**config.mk**
```make
export PLATFORM = ihp-sg13g2
export DESIGN_NAME = debounce_timer_arbiter
export DESIGN_NICKNAME = d
export VERILOG_FILES = /design/src/rtl/debounce_timer_arbiter.sv
export SDC_FILE = /design/constraint.sdc
export NUM_CORES = 1
export LEC_CHECK = 0
export ABC_CLOCK_PERIOD_IN_PS = 1400
export BUFFER_PORTS_ARGS = -buffer_cell sg13g2_buf_2
export CAP_MARGIN = 0
export CORE_ASPECT_RATIO = 0.7
export CORE_UTILIZATION = 59
export DETAILED_ROUTE_END_ITERATION = 10
export HOLD_SLACK_MARGIN = 0.03
export PLACE_DENSITY = 0.79
export SLEW_MARGIN = 15
export SYNTH_ARGS = -nofsm -noshare
export SYNTH_HDL_FRONTEND = slang
export SYNTH_SLANG_ARGS = --single-unit
```
**constraint.sdc**
```tcl
create_clock -name i_Clk -period 1.4 [get_ports i_Clk]
set_input_delay 0.21 -clock i_Clk [delete_from_list [all_inputs] [get_ports i_Clk]]
set_output_delay 0.21 -clock i_Clk [all_outputs]
set_load 0.02 [all_outputs]
```
**src/rtl/debounce_timer_arbiter.sv**
```systemverilog
// debounce_timer_arbiter
//   Debounces NUM_SW bouncy switches with a single shared stability timer.
//   Switches whose synchronized level differs from their debounced level
//   request the timer; requests are granted round-robin. A granted switch
//   must stay at its new level for DEBOUNCE_LIMIT cycles before it commits.
//   Each commit emits a one-cycle press or release pulse.
module debounce_timer_arbiter #(
    parameter int NUM_SW         = 4,
    parameter int DEBOUNCE_LIMIT = 250000,
    parameter int CNT_W          = 18,
    localparam int IDX_W         = $clog2(NUM_SW)
) (
    input  logic              i_Clk,
    input  logic              i_Reset,
    input  logic [NUM_SW-1:0] i_Bouncy,
    output logic [NUM_SW-1:0] o_Debounced,
    output logic              o_Press_Pulse,
    output logic              o_Release_Pulse,
    output logic [IDX_W-1:0]  o_Event_Idx,
    output logic              o_Busy
);

    typedef enum logic [1:0] {
        IDLE   = 2'd0,
        TIMING = 2'd1,
        COMMIT = 2'd2
    } state_t;

    localparam logic [CNT_W-1:0] CNT_LAST  = CNT_W'(DEBOUNCE_LIMIT - 1);
    localparam logic [IDX_W-1:0] IDX_LAST  = IDX_W'(NUM_SW - 1);

    state_t            state;
    state_t            state_next;
    logic [NUM_SW-1:0] sync_meta;
    logic [NUM_SW-1:0] sync;
    logic [NUM_SW-1:0] req;
    logic [CNT_W-1:0]  cnt;
    logic [IDX_W-1:0]  last_grant;
    logic [IDX_W-1:0]  search_grant;

    // A switch wants the timer whenever its synchronized level disagrees
    // with the level already committed for it.
    assign req = sync ^ o_Debounced;

    // Round-robin pick: first requester strictly after the previous grant, wrapping.
    always_comb begin
        // NOTE: every variable assigned in a combinational block gets a default
        // up front so no path leaves it unassigned, which would infer a latch.
        int  cand;
        logic found;
        search_grant = last_grant;
        found        = 1'b0;
        for (int i = 1; i <= NUM_SW; i++) begin
            cand = int'(last_grant) + i;
            if (cand >= NUM_SW) begin
                cand = cand - NUM_SW;
            end
            if (!found && req[cand]) begin
                search_grant = IDX_W'(cand);
                found        = 1'b1;
            end
        end
    end

    // State register.
    always_ff @(posedge i_Clk) begin
        // NOTE: sequential state uses non-blocking assignments so every flop
        // samples the pre-edge values regardless of statement order.
        if (i_Reset) begin
            state <= IDLE;
        end else begin
            state <= state_next;
        end
    end

    // Next-state logic: grant, time the granted input, then commit.
    always_comb begin
        state_next = state;
        case (state)
            IDLE: begin
                if (|req) begin
                    state_next = TIMING;
                end
            end
            TIMING: begin
                if (!req[o_Event_Idx]) begin
                    state_next = IDLE;
                end else if (cnt == CNT_LAST) begin
                    state_next = COMMIT;
                end
            end
            COMMIT: begin
                state_next = IDLE;
            end
            default: begin
                state_next = IDLE;
            end
        endcase
    end

    // Output decode: the timer is owned in both TIMING and COMMIT.
    always_comb begin
        o_Busy = (state != IDLE);
    end

    // Datapath: synchronizer, timer, grant tracking and registered outputs.
    always_ff @(posedge i_Clk) begin
        if (i_Reset) begin
            sync_meta       <= '0;
            sync            <= '0;
            o_Debounced     <= '0;
            o_Press_Pulse   <= 1'b0;
            o_Release_Pulse <= 1'b0;
            o_Event_Idx     <= '0;
            cnt             <= '0;
            last_grant      <= IDX_LAST;
        end else begin
            sync_meta       <= i_Bouncy;
            sync            <= sync_meta;
            o_Press_Pulse   <= 1'b0;
            o_Release_Pulse <= 1'b0;
            case (state)
                IDLE: begin
                    if (|req) begin
                        cnt         <= '0;
                        o_Event_Idx <= search_grant;
                    end
                end
                TIMING: begin
                    if (!req[o_Event_Idx]) begin
                        // A glitch forfeits the turn so others are not starved.
                        last_grant <= o_Event_Idx;
                    end else if (cnt != CNT_LAST) begin
                        cnt <= cnt + 1'b1;
                    end
                end
                COMMIT: begin
                    o_Debounced[o_Event_Idx] <= sync[o_Event_Idx];
                    o_Press_Pulse            <= sync[o_Event_Idx];
                    o_Release_Pulse          <= !sync[o_Event_Idx];
                    last_grant               <= o_Event_Idx;
                end
                default: begin
                end
            endcase
        end
    end

endmodule

```
### After elaboration in Yosys (flattened, before gate mapping)

Cells that the tools add are included.

| operators by class | value |
|---|---|
| magnitude comparators | 10 |
| bitwise gates (word level) | 2 |
| mux-type cells | 40 |
| reductions and logical operators | 18 |
| add/subtract/negate cells | 9 |
| eq/ne operators | 9 |

Operator list:

| kind | number |
|---|---|
| $lt 32x4->1 const B | 4 |
| $mux 32 | 4 |
| $mux 18 | 3 |
| $pmux 18 s2 | 1 |
| $add 18x1->18 const B | 1 |
| $eq 18x18->1 const B | 1 |
| $ne 18x18->1 const B | 1 |
| $mux 2 | 8 |
| $mux 1 | 14 |
| $bmux 1 s2 | 6 |
| $sub 3x3->4 const B | 3 |
| $ge 3x3->1 const B | 3 |
| $ne 2x2->1 const B | 4 |
| $pmux 2 s2 | 2 |
| $add 2x2->3 const B | 2 |
| $reduce_and 2->1 | 3 |
| $reduce_bool 2->1 | 3 |
| $sub 4x3->5 const B | 1 |
| $add 2x3->4 const B | 1 |
| $bwmux 4 | 1 |
| $ge 4x3->1 const B | 1 |
| $logic_and 1x1->1 | 4 |
| $logic_not 1->1 | 4 |
| $reduce_and 4->1 | 1 |
| other kinds (12) | 12 |

| storage, ports and cells | value |
|---|---|
| output and inout bits | 9 |
| input bits | 6 |
| flip-flop bits (word level) | 38 |
| word-level logic and storage cells | 97 |

### Depth between registers and ports, before layout

Gate-level depths: netlist of the first run.

| depth | value |
|---|---|
| depth in word-level cells | 16 |
| gate-level depth with buffers | 9 |
| mapped depth without buffers | 6 |

### Least setup slack after synthesis of the first run

Ideal clock, no wire load.

| timing path | value |
|---|---|
| path type | register to register |
| start | register o_Debounced[3] |
| end | register cnt[1] |
| slack | 0.041 ns |
| data arrival time | 1.233 ns |
| cell stages (with the launch flop) | 8 |
| path buffers | 2 |
| required time | 1.274 ns |
| cells stage by stage | dfrbpq_1 -> xnor2_1 -> mux4_1 -> a221oi_1 -> buf_4 -> buf_8 -> nand3_1 -> a21oi_1 |

| between the ends | value |
|---|---|
| longest elaborated chain between the ends | 5 |
| elaborated cells on any way between the ends | 7 |

RTL lines:

| what | RTL line | RTL |
|---|---|---|
| start: declaration | 16 | `output logic [NUM_SW-1:0] o_Debounced,` |
| start signal: indexed assignment | 138 | `o_Debounced[o_Event_Idx] <= sync[o_Event_Idx];` |
| $xor 4x4->4 * | 43 | `assign req = sync ^ o_Debounced;` |
| $bmux 1 s2 | 130 | `if (!req[o_Event_Idx]) begin` |
| $mux 1 (implied by the code) | 130 |  |
| $ne 2x2->1 (no line) | - |  |
| $reduce_and 4->1 (no line) * | - |  |
| end signal: assignment | 134 | `cnt <= cnt + 1'b1;` |
| end: declaration | 37 | `logic [CNT_W-1:0] cnt;` |

Every way passes the cells marked *; elsewhere a longest branch is shown, timed or not. The select of a mux whose other input is x is not followed.
A chain may end at the register's enable or synchronous reset.

### Worst setup path after layout of the first run

| timing path | value |
|---|---|
| start | register cnt[16] |
| end | register cnt[12] |

| between the ends | value |
|---|---|
| longest elaborated chain between the ends | 3 |

RTL lines:

| what | RTL line | RTL |
|---|---|---|
| $ne 18x18->1 | 133 | `end else if (cnt != CNT_LAST) begin` |
| $ne 2x2->1 (no line) | - |  |
| $reduce_and 4->1 (no line) | - |  |

No other way between the ends.

==> metrics.txt, run 1 <==
chip width=roughly 130 µm; Critical Path AT=around 1.5 ns; post-synth top area share=0.4935; post-layout worst setup margin=0.03620 ns; Hold Worst Slack=0.1328 ns; hold depth=2; Pint=approximately 0.0019 W; ant diodes=0; Core ar.=between 0.006 and 0.007 mm²; synth warn=1; skew final=0.005773 ns; Remaining Overflow, GRT=0; synthesized area=0.003772 mm²; RSZ-0062 raised after global routing=true; fin. max-slew vios=0; actual slew at the worst max-slew pin=0.2332 ns; Hold Startpoint=i_Bouncy[0]; Final Cycle Share=0.9741; max-fanout violation count=0; slowest stage delay, CP=0.22 ns; initial antenna violation count=0; Distinct cells, synth=30; Pleak=124.4 nW; vias=1726; Logic pwr share=0.112; main combinational cell family by area after synthesis=simple AND/OR/NAND/NOR gates; pre-CTS WS=0.07057 ns; clk slew on worst S/H paths=0.04 ns; Core Util, Final=0.7326; Endpoint, Worst Hold=sync_meta[0]; # H-tree levels=3; Clk pwr share=0.214; f_max=733.2 MHz; cts hold-fix bufs=0; r2r setup slk=0.04 ns; Routed WL per cell=around 19 µm; ys flop type=dfrbpq_1; Psw=0.0003914 W; headroom to the max-slew limit=0.9070; CTS Root Cell=buf_4; ANT nets after route=0; Post-DP HPWL=4.316 mm; Global Route Usage Sum=0.06373; critical path class=register to register; final wirelength=5.837 mm; row count=17; WP data required=1.51 ns; Initial Util=0.6176; Cell Count, Final, Fillers Out=slightly above 300; nature of the critical path startpoint=register; pin count of the biggest net entering global routing=9; Finished Cell Area=0.004474 mm²; post-synthesis simple-gate area fraction=0.2309; routability cong.=0.4565; synth top area cells=dfrbpq_1 49%, a21o_1 5.1%, a21oi_1 4.8%, nor2b_1 4.8%, nand3_1 4.3%; Hold Crit Class=input pin to register; DR pass1 iterations=4; status=completed; final setup fails=0; worst reg2reg path depth=9; Max clock buf depth=2; CP delay by family, top=simple AND/OR/NAND/NOR gates; PD cells=501.0 mW/mm²; #FFs+latches synth=38; synth cell count leaders=38 x dfrbpq_1, 20 x a21oi_1, 20 x inv_1, 20 x nor2b_1, 18 x nand3_1; DRC Markers=0; worst-path cell chain=nor2b_1, nand4_1, nor4_2, a221oi_1, buf_4, buf_1, buf_1, a21o_1, a21oi_1; clk sinks=38; Total Die Area=0.01331 mm²; Worst IR Drop VDD=roughly 0.0035 V; clock latency on the worst-skew pair=0.23 ns; Placed Cells=291; Ports=15; Final min period=1.364 ns; vias in the first global route=1712; CTS tree=done; crit path max fanout=5; Layout area overhead=18.61%; Post-Synthesis Mean Instance Area=approximately 17 µm²; endpoints failing hold=0; crit end category=register; sw frac=0.1746; NumNets Final=317; Chip Height=101.9 µm; most used cell, CP=buf_1; slowest CP cell=dfrbpq_1; post-synthesis sequential area ratio=0.4935; cells after synthesis=224; XOR/XNOR Fraction of Synth Area=0.02694; Yosys top cell by area=dfrbpq_1; multiplexer area fraction after synthesis=0.04473; Compound-Gate Fraction of Synth Area=0.1371; reg2reg start=cnt[16]; vias per cell=5.550; tap cells=0; R2R Path End=cnt[12]; WP buf/inv=3; Seq pwr share=0.674; first-pass GRT wire length=9.604 mm; CTS Buf Count=9; most frequent cell after synthesis=dfrbpq_1; Max Cap Violations=0; drt initial violations=75; FILL cells=272; share of cells above drive strength 1=0.1029; DP Area=0.004262 mm²; port bufs=14
cell type report:
class / instances / area, µm² / area share
Sequential cell: 38 / 1865 / 0.4169
Multi-Input combinational cell: 155 / 1658 / 0.3706
Clock buffer: 9 / 130.6 / 0.02920
Tie cell: 38 / 275.8 / 0.06164
Inverter: 20 / 108.9 / 0.02433
Clock inverter: 2 / 10.89 / 0.002433
Timing Repair Buffer: 49 / 424.6 / 0.09489
metal layers:
| layer | track usage | vias up | wire length, µm |
|---|---|---|---|
| Metal5 | 0 | - | 9 |
| Metal3 | 0.1033 | 43 | 2693 |
| Metal2 | 0.1588 | 735 | 3019 |
| Metal1 | - | 946 | - |
| Metal4 | 0 | 2 | 115 |
repair_timing:
item | 4_1_cts | 5_1_grt
setup endpoints to repair | 0 | 9
setup buffers | 0 | 9
resized for setup | 0 | 3
layout by cell type (no fill, tap or decap), types with 4 or more instances in the layout:
master    netlist  final
mux2_1          4      4
nand4_1         4      4
a21oi_1        20     20
nand2b_1        6      6
and2_1          5      5
buf_1           5     30
a21o_1         15     15
dfrbpq_1       38     36
xnor2_1         5      5
nand3_1        18     18
nor2_1          9      9
buf_4           2     10
nor3_1          6      6
buf_2           0     16
tiehi           1     38
inv_1          20     22
nand2_1         9      9
and4_1          5      5
nor2b_1        20     20
o21ai_1        10     10
worst max path at each step:
stage / startpoint / end / slack (ns) / cells past startpoint
2_1_floorplan: o_Debounced[3] / cnt[1] / 0.04 / 7
3_5_place_dp: sync[3] / cnt[14] / 0.07 / 7
3_3_place_gp: sync[0] / cnt[14] / 0.09 / 7
5_1_grt: sync[2] / cnt[12] / -0.02 / 8
4_1_cts: cnt[2] / cnt[1] / 0.06 / 8
6_report: cnt[16] / cnt[12] / 0.04 / 9
power by group through the flow:
stage | Clock (W) | Sequential, W | Combinational [W]
after floorplan | 0 | 0.00153 | 0.000177
after global placement | 0 | 0.00153 | 0.000224
after detailed placement | 0 | 0.00153 | 0.000228
after CTS | 0.000495 | 0.00151 | 0.000228
after global routing | 0.000541 | 0.00151 | 0.000274
final | 0.000480 | 0.00151 | 0.000251
sequential cells by signal (all words and copies together) (netlist names):
signal           count
o_Release_Pulse      1
sync_meta            4
last_grant           2
state                2
cnt                 18
o_Event_Idx          2
o_Debounced          4
sync                 4
o_Press_Pulse        1
kinds of logic (layout without fill, tap and decap cells):
group	Yosys count	after routing
compound gates	49	49
buf+inv	30	80
simple gates	92	92
other cells	1	38
flops	38	38
xor+xnor	7	7
mux	7	7
per-stage QoR:
step	total power, W	setup TNS (ns)
global placement	0.001750	0
finish	0.002242	0
detailed placement	0.001755	0
floorplan	0.001705	0
global route	0.002326	-0.02680
CTS	0.002233	0
(Power assumes the default switching activity.)
==> run 2: changes to the inputs <==
--- a/config.mk
+++ b/config.mk
@@ -10,6 +10,7 @@
 export CAP_MARGIN = 0
 export CORE_ASPECT_RATIO = 0.7
 export CORE_UTILIZATION = 59
+export CTS_BUF_LIST = sg13g2_buf_16
 export DETAILED_ROUTE_END_ITERATION = 10
 export HOLD_SLACK_MARGIN = 0.03
 export PLACE_DENSITY = 0.79
==> run 2 against run 1 <==
Worst setup slack better by 0.0038 ns. Largest power group unchanged. Combinational power barely moved. Global-route usage hardly changed. Utilization increased by 4.3 points. Largest cell class unchanged. Clock-buffer cell count is the same. Sequential cell count stayed put. Clock skew shrank 0.0034 ns. Final cell count is 0.64% lower. Hold slack better by 0.069 ns. Routed wire length rose by 3.2%. Non-clock buffer count down 2. Sequential share of layout area decreased by 2.3 points.
==> metrics.txt, run 2 (synthesized netlist as in run 1, its figures left out) <==
status=completed; Total Die Area=between 0.01 and 0.015 mm²; Setup crit end=cnt[12]; nature of the critical path startpoint=register; pin count of the biggest net entering global routing=9; Logic pwr share=0.082; Pleak=roughly 120 nW; crit end category=register; Remaining Overflow, GRT=0; row count=17; Routed WL per cell=19.49 µm; Worst IR Drop VDD=0.006330 V; clk slew on worst S/H paths=0.02 ns; drt initial violations=70; Global Route Usage Sum=0.06418; routability cong.=around 0.46; Ports=15; crit path max fanout=5; max-fanout violation count=0; PD cells=between 600 and 700 mW/mm²; most common cell after layout, fill and taps aside=tiehi; Critical Path AT=1.40 ns; CTS Buf Count=9; clock latency on the worst-skew pair=0.16 ns; # H-tree levels=3; Core ar.=between 0.006 and 0.007 mm²; FILL cells=247; first-pass GRT wire length=between 9 and 10 mm; headroom to the max-slew limit=0.9154; CTS Root Cell=buf_16; DR pass1 iterations=4; Seq pwr share=0.496; CP Launch Point=cnt[16]; f_max=approximately 740 MHz; initial antenna violation count=0; max FFs per register=18; Final min period=1.360 ns; fin. max-slew vios=0; Pint=~0.0026 W; sw frac=0.1647; final setup fails=0; ANT nets after route=0; vias per cell=around 5.6; port bufs=14; Hold Crit Class=input pin to register; Layout area overhead=25.54%; WP data required=1.44 ns; Hold Worst Slack=just over 0.2 ns; Psw=0.0005035 W; vias=1726; Chip Height=101.9 µm; reg2reg start=cnt[16]; CTS tree=done; R2R Path End=cnt[12]; tap cells=0; Max clock buf depth=2; endpoints failing hold=0; Max Cap Violations=0; Biggest register=cnt; chip width=130.6 µm; ant diodes=0; Initial Util=0.6176; NumNets Final=315; RSZ-0062 raised after global routing=true; DRC Markers=0; r2r setup slk=0.04 ns; final wirelength=6.023 mm; actual slew at the worst max-slew pin=roughly 0.21 ns; setup_tns=0 ns; critical path class=register to register; worst reg2reg path depth=9; share of cells above drive strength 1=0.1003; Final Cycle Share=0.9714; clk sinks=38; skew final=0.002362 ns; Clk pwr share=0.421; Post-DP HPWL=4.316 mm; commonest non-fill, non-tap cells in the layout=38 x tiehi, 37 x dfrbpq_1, 28 x buf_1, 22 x inv_1; vias in the first global route=1708
## run 2: cell count changes in the layout (fill, tap and decap cells not counted)
cell	previous run	this run
buf_1	30	28
buf_16	0	9
dfrbpq_1	36	37
buf_4	10	1
dfrbpq_2	2	1
## run 2: through the flow
| stage | area [µm²] | setup WS (ns) | cells | power, W | util |
|---|---|---|---|---|---|
| after floorplan | 4041 | 0.04102 | 261 | 0.001705 | - |
| after global placement | 4262 | 0.08863 | 291 | 0.001750 | 0.6979 |
| after detailed placement | 4262 | 0.07057 | 291 | 0.001755 | 0.6979 |
| after CTS | 4681 | 0.06313 | 302 | 0.003052 | 0.7665 |
| after global routing | 4736 | -0.03985 | 309 | 0.003145 | 0.7754 |
| final | 4736 | 0.03997 | 309 | 0.003057 | 0.7754 |
## run 2: power by group through the flow
stage                     Sequential, W  Combinational, W  Clock, W
after floorplan                 0.00153          0.000177         0
after global placement          0.00153          0.000224         0
after detailed placement        0.00153          0.000228         0
after CTS                       0.00152          0.000229   0.00131
after global routing            0.00152          0.000275   0.00135
final                           0.00152          0.000252   0.00129
## run 2: timing repair
action                     in CTS  in global routing
setup endpoints to repair       0                  8
setup buffers                   0                  7
hold buffers                    0                  0
resized for setup               0                  2
## run 2: worst min-delay path by stage
stage                            start           end  cells after the start
after floorplan           sync_meta[0]       sync[0]                      1
final                      i_Bouncy[0]  sync_meta[0]                      2
after global routing       i_Bouncy[0]  sync_meta[0]                      2
after CTS                  i_Bouncy[0]  sync_meta[0]                      2
after detailed placement  sync_meta[3]       sync[3]                      1
after global placement    sync_meta[2]       sync[2]                      1
## run 2: metal layers
metal	wire, µm	track usage
Metal5	0	0
Metal4	87	0
Metal3	2704	0.1062
Metal2	3231	0.1570
## run 2: cell type report
cell class                 instances  area [µm²]  area share
clock buffer                       9       408.2     0.08621
clock inverter                     2       10.89    0.002299
inverter                          20       108.9     0.02299
multi-input combinational        155        1658      0.3502
sequential                        38        1863      0.3935
tie                               38       275.8     0.05824
timing repair buffer              47       410.1     0.08659
## run 2: critical path: stages (launching register included)
cell,delay (ns)
dfrbpq_1,0.22
nor2b_1,0.16
nand4_1,0.15
nor4_2,0.14
a221oi_1,0.12
buf_4,0.12
buf_1,0.08
buf_1,0.07
a21o_1,0.10
a21oi_1,0.06
==> run 3: changes to the inputs <==
--- a/config.mk
+++ b/config.mk
@@ -6,7 +6,7 @@
 export NUM_CORES = 1
 export LEC_CHECK = 0
 export ABC_CLOCK_PERIOD_IN_PS = 1400
-export BUFFER_PORTS_ARGS = -buffer_cell sg13g2_buf_2
+export BUFFER_PORTS_ARGS = -buffer_cell sg13g2_buf_1
 export CAP_MARGIN = 0
 export CORE_ASPECT_RATIO = 0.7
 export CORE_UTILIZATION = 59
==> run 3 against run 2 <==
Non-clock buffer count down 3. Combinational power is 17% lower. Clock power barely moved. Fmax up 2.4%. Power shrank 1.3%. First-iteration DRC count up 10%. Sequential power about the same. Hold slack got worse by 0.0047 ns. Die area stayed put.
==> metrics.txt, run 3 (synthesized netlist as in run 1, its figures left out) <==
nature of the critical path startpoint=register; Cell Count, Final, Fillers Out=between 300 and 400; DR pass1 iterations=4; vias in the first global route=around 1700; NumNets Final=approximately 310; initial antenna violation count=0; GRT Metal4 Usage=0; row count=17; total power draw=0.003016 W; Pleak=115.8 nW; worst reg2reg path depth=7; Metal3 usage=0.1047; vias=between 1500 and 2000; share of cells above drive strength 1=0.06863; Critical Path AT=around 1.4 ns; R2R Path End=cnt[2]; first-pass GRT wire length=10.17 mm; max-fanout violation count=0; chip width=130.6 µm; slowest stage delay, CP=0.23 ns; headroom to the max-slew limit=0.9209; PD cells=646.0 mW/mm²; Core ar.=0.006107 mm²; WP data required=1.43 ns; Placed Cells=290; commonest non-fill, non-tap cells in the layout=38 x tiehi, 37 x dfrbpq_1, 37 x buf_1, 22 x inv_1; drt initial violations=77; Final min period=1.328 ns; Max Cap Violations=0; Hold Crit Class=input pin to register; worst-path cell chain=xnor2_1, mux4_1, a221oi_1, buf_2, buf_2, nand3_1, a21oi_1; ANT nets after route=0; CTS Root Cell=buf_16; Layout area overhead=23.76%; Routed WL per cell=20.29 µm; crit end category=register; most used cell, CP=buf_2; area occupied by multi-input gates=0.001664 mm²; Chip Height=101.9 µm; # H-tree levels=3; Hold Startpoint=i_Bouncy[3]; fin. max-slew vios=0; Remaining Overflow, GRT=0; routability cong.=0.4582; Metal2 Usage GRT=0.1780; final setup fails=0; FILL cells=~270; Worst IR Drop VDD=0.005577 V; max FFs per register=18; setup_tns=0 ns; Register Area=0.001863 mm²; ant diodes=0; CTS tree=done; DRC Markers=0; clk slew on worst S/H paths=~0.02 ns; most common cell after layout, fill and taps aside=tiehi; pin count of the biggest net entering global routing=9; actual slew at the worst max-slew pin=0.1984 ns; Biggest register=cnt; Global Route Usage Sum=0.06819; Post-DP HPWL=4.485 mm; CTS Buf Count=9; critical path class=register to register; Max clock buf depth=2; Total Die Area=between 0.01 and 0.015 mm²; Final Cycle Share=0.9484; Initial Util=0.6176; f_max=753.2 MHz; clk sinks=38; tap cells=0; GR peak layer=Metal2; pre-CTS WS=0.06667 ns; cts hold-fix bufs=0; reg2reg start=sync[1]; final wirelength=6.210 mm; hold depth=2; vias per cell=5.559; crit path max fanout=8; Hold Worst Slack=0.1976 ns; port bufs=14; r2r setup slk=0.07 ns; skew final=0.003117 ns; post-layout worst setup margin=just over 0.07 ns; Ports=15; endpoints failing hold=0; status=completed; slowest CP cell=mux4_1; Endpoint, Worst Hold=sync_meta[3]; clock latency on the worst-skew pair=between 0.15 and 0.2 ns
run 3: cell types whose count changed in the layout (fill, tap and decap cells not counted):
cell	change
and4_1	-1
and4_2	+1
buf_1	+9
buf_2	-10
buf_8	-2
nand2_1	-1
nand2_2	+1
run 3: cell type report:
| class | instances | share of cell area |
|---|---|---|
| multi-input cells | 155 | 0.3564 |
| clock buffers | 9 | 0.08745 |
| inverters | 20 | 0.02332 |
| flip-flops and latches | 38 | 0.3991 |
| tie cells | 38 | 0.05908 |
| clock inverters | 2 | 0.002332 |
| repair buffers | 44 | 0.07229 |
run 3: worst max path at each step:
| stage | start | end | slack [ns] | depth (start not counted) |
|---|---|---|---|---|
| floorplan | o_Debounced[3] | cnt[1] | 0.04 | 7 |
| global placement | o_Debounced[0] | cnt[14] | 0.11 | 7 |
| detailed placement | cnt[2] | cnt[17] | 0.07 | 8 |
| CTS | cnt[2] | cnt[14] | 0.02 | 8 |
| global route | cnt[1] | cnt[0] | -0.01 | 8 |
| finish | sync[1] | cnt[2] | 0.07 | 7 |
run 3: what timing repair did:
item,in CTS,in global routing
setup buffers,0,5
resized for setup,0,7
endpoints found under the setup margin,0,15
run 3: power breakdown:
| group | internal [W] | switching (W) | total [W] |
|---|---|---|---|
| logic | 0.0000841 | 0.000126 | 0.000210 |
| registers | 0.00150 | 0.0000172 | 0.00152 |
| clock network | 0.000936 | 0.000351 | 0.00129 |
run 3: per-stage QoR:
stage / area (µm²) / utilization
6_report: 4668 / 0.7644
5_1_grt: 4668 / 0.7644
3_3_place_gp: 4195 / 0.6869
3_5_place_dp: 4195 / 0.6869
2_1_floorplan: 4041 / -
4_1_cts: 4614 / 0.7555
run 3: critical path, delay by kind of cell (launching register included):
kind	cells	cell delay [ns]
xor gates and xnor gates	1	0.14
AOI/OAI and AO/OA	2	0.26
buffers and inverters	2	0.27
muxes	1	0.23
DFF	1	0.21
and+or+nand+nor	1	0.10
run 3: metal layers:
metal,share of wire,vias up,wire length [µm]
Metal5,0,-,0
Metal1,-,935,-
Metal2,0.54,733,3345
Metal4,0.027,0,166
Metal3,0.43,33,2698
